### src/rtl/rpsc_trip_latch.sv
// RF permit interlock downstream of card 6: synchronizes and debounces faults, latches trips,
// records the first-fault cause, counts trips and requires an operator reset to re-arm.
module rpsc_trip_latch #(
    parameter int unsigned DEBOUNCE_CYCLES = 16,
    parameter int unsigned HOLDOFF_CYCLES  = 1000
) (
    input  logic       clk,
    input  logic       reset_n,
    input  logic       i_I_AN_HIGH_n,
    input  logic       i_Emergency,
    input  logic       i_Not_Alarm,
    input  logic       i_Operator_Reset,
    output logic       o_RF_Permit,
    output logic       o_Trip,
    output logic       o_Reset_Ready,
    output logic [1:0] o_First_Fault,
    output logic [7:0] o_Trip_Count
);

    localparam int unsigned DbW = (DEBOUNCE_CYCLES > 1) ? $clog2(DEBOUNCE_CYCLES) : 1;
    localparam int unsigned HoW = (HOLDOFF_CYCLES > 1) ? $clog2(HOLDOFF_CYCLES) : 1;
    localparam logic [DbW-1:0] DbMax = DbW'(DEBOUNCE_CYCLES - 1);
    localparam logic [HoW-1:0] HoMax = HoW'(HOLDOFF_CYCLES - 1);
    // Bit order {operator_reset, not_alarm, i_an_high_n, emergency}, reset to inactive levels.
    localparam logic [3:0] SyncRst = 4'b1110;

    typedef enum logic [1:0] {StRun, StTripHold, StTripWait} state_e;

    logic [3:0]     sync1_q, sync2_q;
    logic           op_prev_q, op_edge_q;
    logic           em, oc, al, oc_qual, al_qual, fault_clear;
    logic [DbW-1:0] oc_cnt_q, oc_cnt_d, al_cnt_q, al_cnt_d;
    logic [HoW-1:0] hold_cnt_q, hold_cnt_d;
    state_e         state_q, state_d;
    logic [1:0]     first_fault_q, first_fault_d;
    logic [7:0]     trip_count_q, trip_count_d;
    logic           ready_q, ready_d;

    assign em          = sync2_q[0];
    assign oc          = ~sync2_q[1];
    assign al          = ~sync2_q[2];
    assign oc_qual     = oc && (oc_cnt_q == DbMax);
    assign al_qual     = al && (al_cnt_q == DbMax);
    assign fault_clear = ~em && ~oc && ~al;

    always_comb begin
        oc_cnt_d = '0;
        al_cnt_d = '0;
        if (oc) oc_cnt_d = (oc_cnt_q == DbMax) ? oc_cnt_q : oc_cnt_q + DbW'(1);
        if (al) al_cnt_d = (al_cnt_q == DbMax) ? al_cnt_q : al_cnt_q + DbW'(1);
    end

    always_comb begin
        state_d       = state_q;
        hold_cnt_d    = '0;
        first_fault_d = first_fault_q;
        trip_count_d  = trip_count_q;
        unique case (state_q)
            StRun: begin
                if (em || oc_qual || al_qual) begin
                    state_d       = StTripHold;
                    first_fault_d = em ? 2'd1 : (oc_qual ? 2'd2 : 2'd3);
                    if (trip_count_q != 8'hFF) trip_count_d = trip_count_q + 8'd1;
                end
            end
            StTripHold: begin
                if (hold_cnt_q == HoMax) state_d = StTripWait;
                else hold_cnt_d = hold_cnt_q + HoW'(1);
            end
            StTripWait: begin
                if (op_edge_q && fault_clear) state_d = StRun;
            end
            default: state_d = StTripWait;
        endcase
    end

    // Ready looks one stage ahead so it lines up with the registered state and sync2.
    assign ready_d = (state_d == StTripWait) && ~sync1_q[0] && sync1_q[1] && sync1_q[2];

    always_ff @(posedge clk) begin
        if (!reset_n) begin
            sync1_q       <= SyncRst;
            sync2_q       <= SyncRst;
            op_prev_q     <= 1'b1;
            op_edge_q     <= 1'b0;
            oc_cnt_q      <= '0;
            al_cnt_q      <= '0;
            hold_cnt_q    <= '0;
            state_q       <= StTripWait;
            first_fault_q <= 2'd0;
            trip_count_q  <= 8'd0;
            ready_q       <= 1'b0;
        end else begin
            sync1_q       <= {i_Operator_Reset, i_Not_Alarm, i_I_AN_HIGH_n, i_Emergency};
            sync2_q       <= sync1_q;
            op_prev_q     <= sync2_q[3];
            op_edge_q     <= sync2_q[3] & ~op_prev_q;
            oc_cnt_q      <= oc_cnt_d;
            al_cnt_q      <= al_cnt_d;
            hold_cnt_q    <= hold_cnt_d;
            state_q       <= state_d;
            first_fault_q <= first_fault_d;
            trip_count_q  <= trip_count_d;
            ready_q       <= ready_d;
        end
    end

    assign o_RF_Permit   = (state_q == StRun);
    assign o_Trip        = (state_q != StRun);
    assign o_Reset_Ready = ready_q;
    assign o_First_Fault = first_fault_q;
    assign o_Trip_Count  = trip_count_q;

endmodule

### config.mk
export PLATFORM = ihp-sg13g2
export DESIGN_NAME = rpsc_trip_latch
export DESIGN_NICKNAME = d
export VERILOG_FILES = /design/src/rtl/rpsc_trip_latch.sv
export SDC_FILE = /design/constraint.sdc
export NUM_CORES = 1
export LEC_CHECK = 0
export ABC_AREA = 1
export BUFFER_PORTS_ARGS = -buffer_cell sg13g2_buf_2
export CORE_AREA = 20 20 114 89
export DETAILED_ROUTE_END_ITERATION = 8
export DIE_AREA = 0 0 134 109
export HOLD_SLACK_MARGIN = 0.03
export PLACE_DENSITY_LB_ADDON = 0.25
export SLEW_MARGIN = 20
export SYNTH_ARGS = -nofsm -noshare
export SYNTH_HDL_FRONTEND = slang
export SYNTH_SLANG_ARGS = --single-unit
### constraint.sdc
create_clock -name clk -period 1.5 [get_ports clk]
set_clock_uncertainty 0.15 [all_clocks]
set_input_delay 0.075 -clock clk [delete_from_list [all_inputs] [get_ports clk]]
set_output_delay 0.075 -clock clk [all_outputs]
set_load 0.01 [all_outputs]
==> metrics.yaml <==
ys_ff_latch: 41
clk_latency_ns: 0.23
max_freq_ghz: 0.7305
drv_fanout: 0
grt_usage: 0.05010
worstHoldPathType: "flop to flop"
die_area_um2: 14610
required_ns: 1.45
cap_violations: 0
routed_wirelength_mm: 4.781
cts_tree: "done"
firstDrtPassIters: 4
post-route-min-period_ns: 1.369
globalplace.congestion: 0.4904
worst_slew_pin_slew_ns: 0.2627
yosys_warnings: 1
max-vdd-ir-drop_mv: 3.673
drt_iter0_markers: 41
netlist.area_leader.share: 0.5923
syn2layout_area_growth_pct: 22.47
synthSimpleGateAreaFrac: 0.2253
dieHeight_um: 109
crit_arrival_ns: 1.32
core_um2: 6015
place_ws_ns: 0.007794
status: "completed"
rows: 17
rsz0062_at_grt: "false"
power_density_nw_per_um2: 482.9
synth_cell_type_count: 26
layout.nets: 290
drive_above_1_share: 0.1522
chipWidth_um: 134
wl_per_cell_um: 16.54
syn_area_um2: 3391
avgSynthCellArea_um2: 16.87
cts_sinks: 41
slew-limit-headroom: 0.8952
grt_pass1_vias: 1453
hpwl_mm: 3.629
numPortBuffers: 18
synth_comb_area_leader: "simple AND/OR/NAND/NOR gates"
antenna_found_initial: 0
tns_ns: 0
slew_viol_final: 0
synth_area_leaders: "dfrbpq_1 (59%), inv_1 (5.1%), nand2_1 (4.9%)"
synth_xor_area_frac: 0.02996
synth_compound_area_frac: 0.08133
criticalPathCategory: "flop to flop"
vias: 1354
synth_top_area_cell: "dfrbpq_1"
start_kind: "flop"
critPathMaxFanout: 7
synth_mux_area_frac: 0
synthFlopType: "dfrbpq_1"
finalCritPeriodShare: 0.9126
cp-end-kind: "flop"
ys_seq_area_frac: 0.5923
overflow: 0
netlist_instances: 201
nWellTaps: 0
clkSlewWorstSetupHoldPaths_ns: 0.04
ant_nets: 0
ctsResizeCount: 0
drc_errors: 0
num_antenna_cells: 0
finalSetupViolCount: 0
n_fill_cell: 293
p_leak_nw: 134.8
start_util: 0.5638
grt_start_max_net_pins: 9
h-tree-depth: 3
fin_ws_ns: 0.1311
grt_pass1_wl_mm: 8.200
ios: 19
hold_viol_final: 0
cts-root-buf: "buf_4"
viasPerCell: 4.685
whs_ns: 0.08903
cts_buffer_depth: 2
cts_buffers: 9
## stage by stage
step / utilization / cell area (um2) / std cells / power [W]
final: 0.6905 / 4153 / 289 / 0.002006
after global routing: 0.6905 / 4153 / 289 / 0.002073
after CTS: 0.6881 / 4139 / 287 / 0.002022
after detailed placement: 0.6401 / 3850 / 263 / 0.001535
after global placement: 0.6401 / 3850 / 263 / 0.001534
after floorplan: - / 3681 / 241 / 0.001522
## report_power, final
part / switching, W / internal (W)
registers: 0.00000490 / 0.00147
logic: 0.0000291 / 0.0000215
clock network: 0.000244 / 0.000234
## metal layers
layer | track usage | wire (um) | part of all wire | vias to the layer above
Metal2 | 0.1299 | 2739 | 0.57 | 548
Metal3 | 0.07670 | 2016 | 0.42 | 4
Metal4 | 0 | 24 | 0.0050 | 0
Metal1 | - | - | - | 802
Metal5 | 0 | 0 | 0 | -
## logic make-up (layout without fill, tap and decap cells)
kind of cell           Yosys count  after routing
XOR/XNOR                         7              7
AND/OR/NAND/NOR                 87             87
other                            1             41
buffers and inverters           37             85
flip-flops                      41             41
AO/OA/AOI/OAI                   28             28
## synthesized netlist by cell type, types with 3 or more instances
| cell | n |
|---|---|
| nor2b_2 | 4 |
| nor2_1 | 22 |
| o21ai_1 | 7 |
| nand2_1 | 23 |
| nand2_2 | 5 |
| a21oi_2 | 4 |
| nand3_1 | 9 |
| inv_1 | 32 |
| a21oi_1 | 17 |
| nand2b_1 | 4 |
| nor3_1 | 10 |
| xnor2_1 | 6 |
| dfrbpq_1 | 41 |
| nor2b_1 | 3 |
## final timing paths
kind	from	to	slack, ns	cells after the start
max	oc_cnt_q[0]	o_Trip_Count[2]	0.13	9
min	op_prev_q	op_edge_q	0.09	1
max reg2reg	oc_cnt_q[0]	o_Trip_Count[2]	0.13	9
min reg2reg	op_prev_q	op_edge_q	0.09	1
## critical path, cell delays in order, from the launching register on
cell and delay [ns]:
dfrbpq_1 0.22, nand2_2 0.08, nor2b_2 0.07, nand3_1 0.11, nand2_1 0.05, nor2b_1 0.04, nor2b_2 0.14, buf_1 0.17
nand3_1 0.11, a21oi_2 0.09
## state kept, by name, summed over array words and instances, names as in the netlist
name and cells:
hold_cnt_q 10, o_Trip_Count 8, al_cnt_q 4, oc_cnt_q 4, sync1_q 4, sync2_q 4
o_First_Fault 2, state_q 2, o_Reset_Ready 1, op_edge_q 1, op_prev_q 1
## area by class of cell
type | instances | area, um2 | share of cell area
clock buffer | 9 | 130.6 | 0.03145
clock inverter | 7 | 38.10 | 0.009174
inverter | 33 | 181.4 | 0.04369
multi-input combinational | 122 | 1141 | 0.2748
sequential | 41 | 2009 | 0.4836
tie | 41 | 297.6 | 0.07165
timing repair buffer | 36 | 355.6 | 0.08563
## layout by cell type, fill, tap and decap left out, types with 2 or more instances in the layout
cell           instances
nor2_1                22
nor4_1                 2
xnor2_1                6
nor2b_2                4
buf_2                 18
dlygate4sd3_1          6
nand2b_1               4
inv_1                 39
buf_1                 11
nand3_1                9
dfrbpq_1              41
nor3_1                10
a21oi_1               17
nand2_1               23
nand2_2                5
a21oi_2                4
nor2b_1                3
o21ai_1                7
tiehi                 41
buf_4                 10
## what timing repair did
action / in CTS / in global routing
gates cloned: 0 / 0
endpoints found under the setup margin: 2 / 1
hold endpoints to repair: 10 / 0
hold buffers: 6 / 0
setup buffers: 2 / 2
pin swaps: 1 / 1
Power figures use the tool's default switching activity.
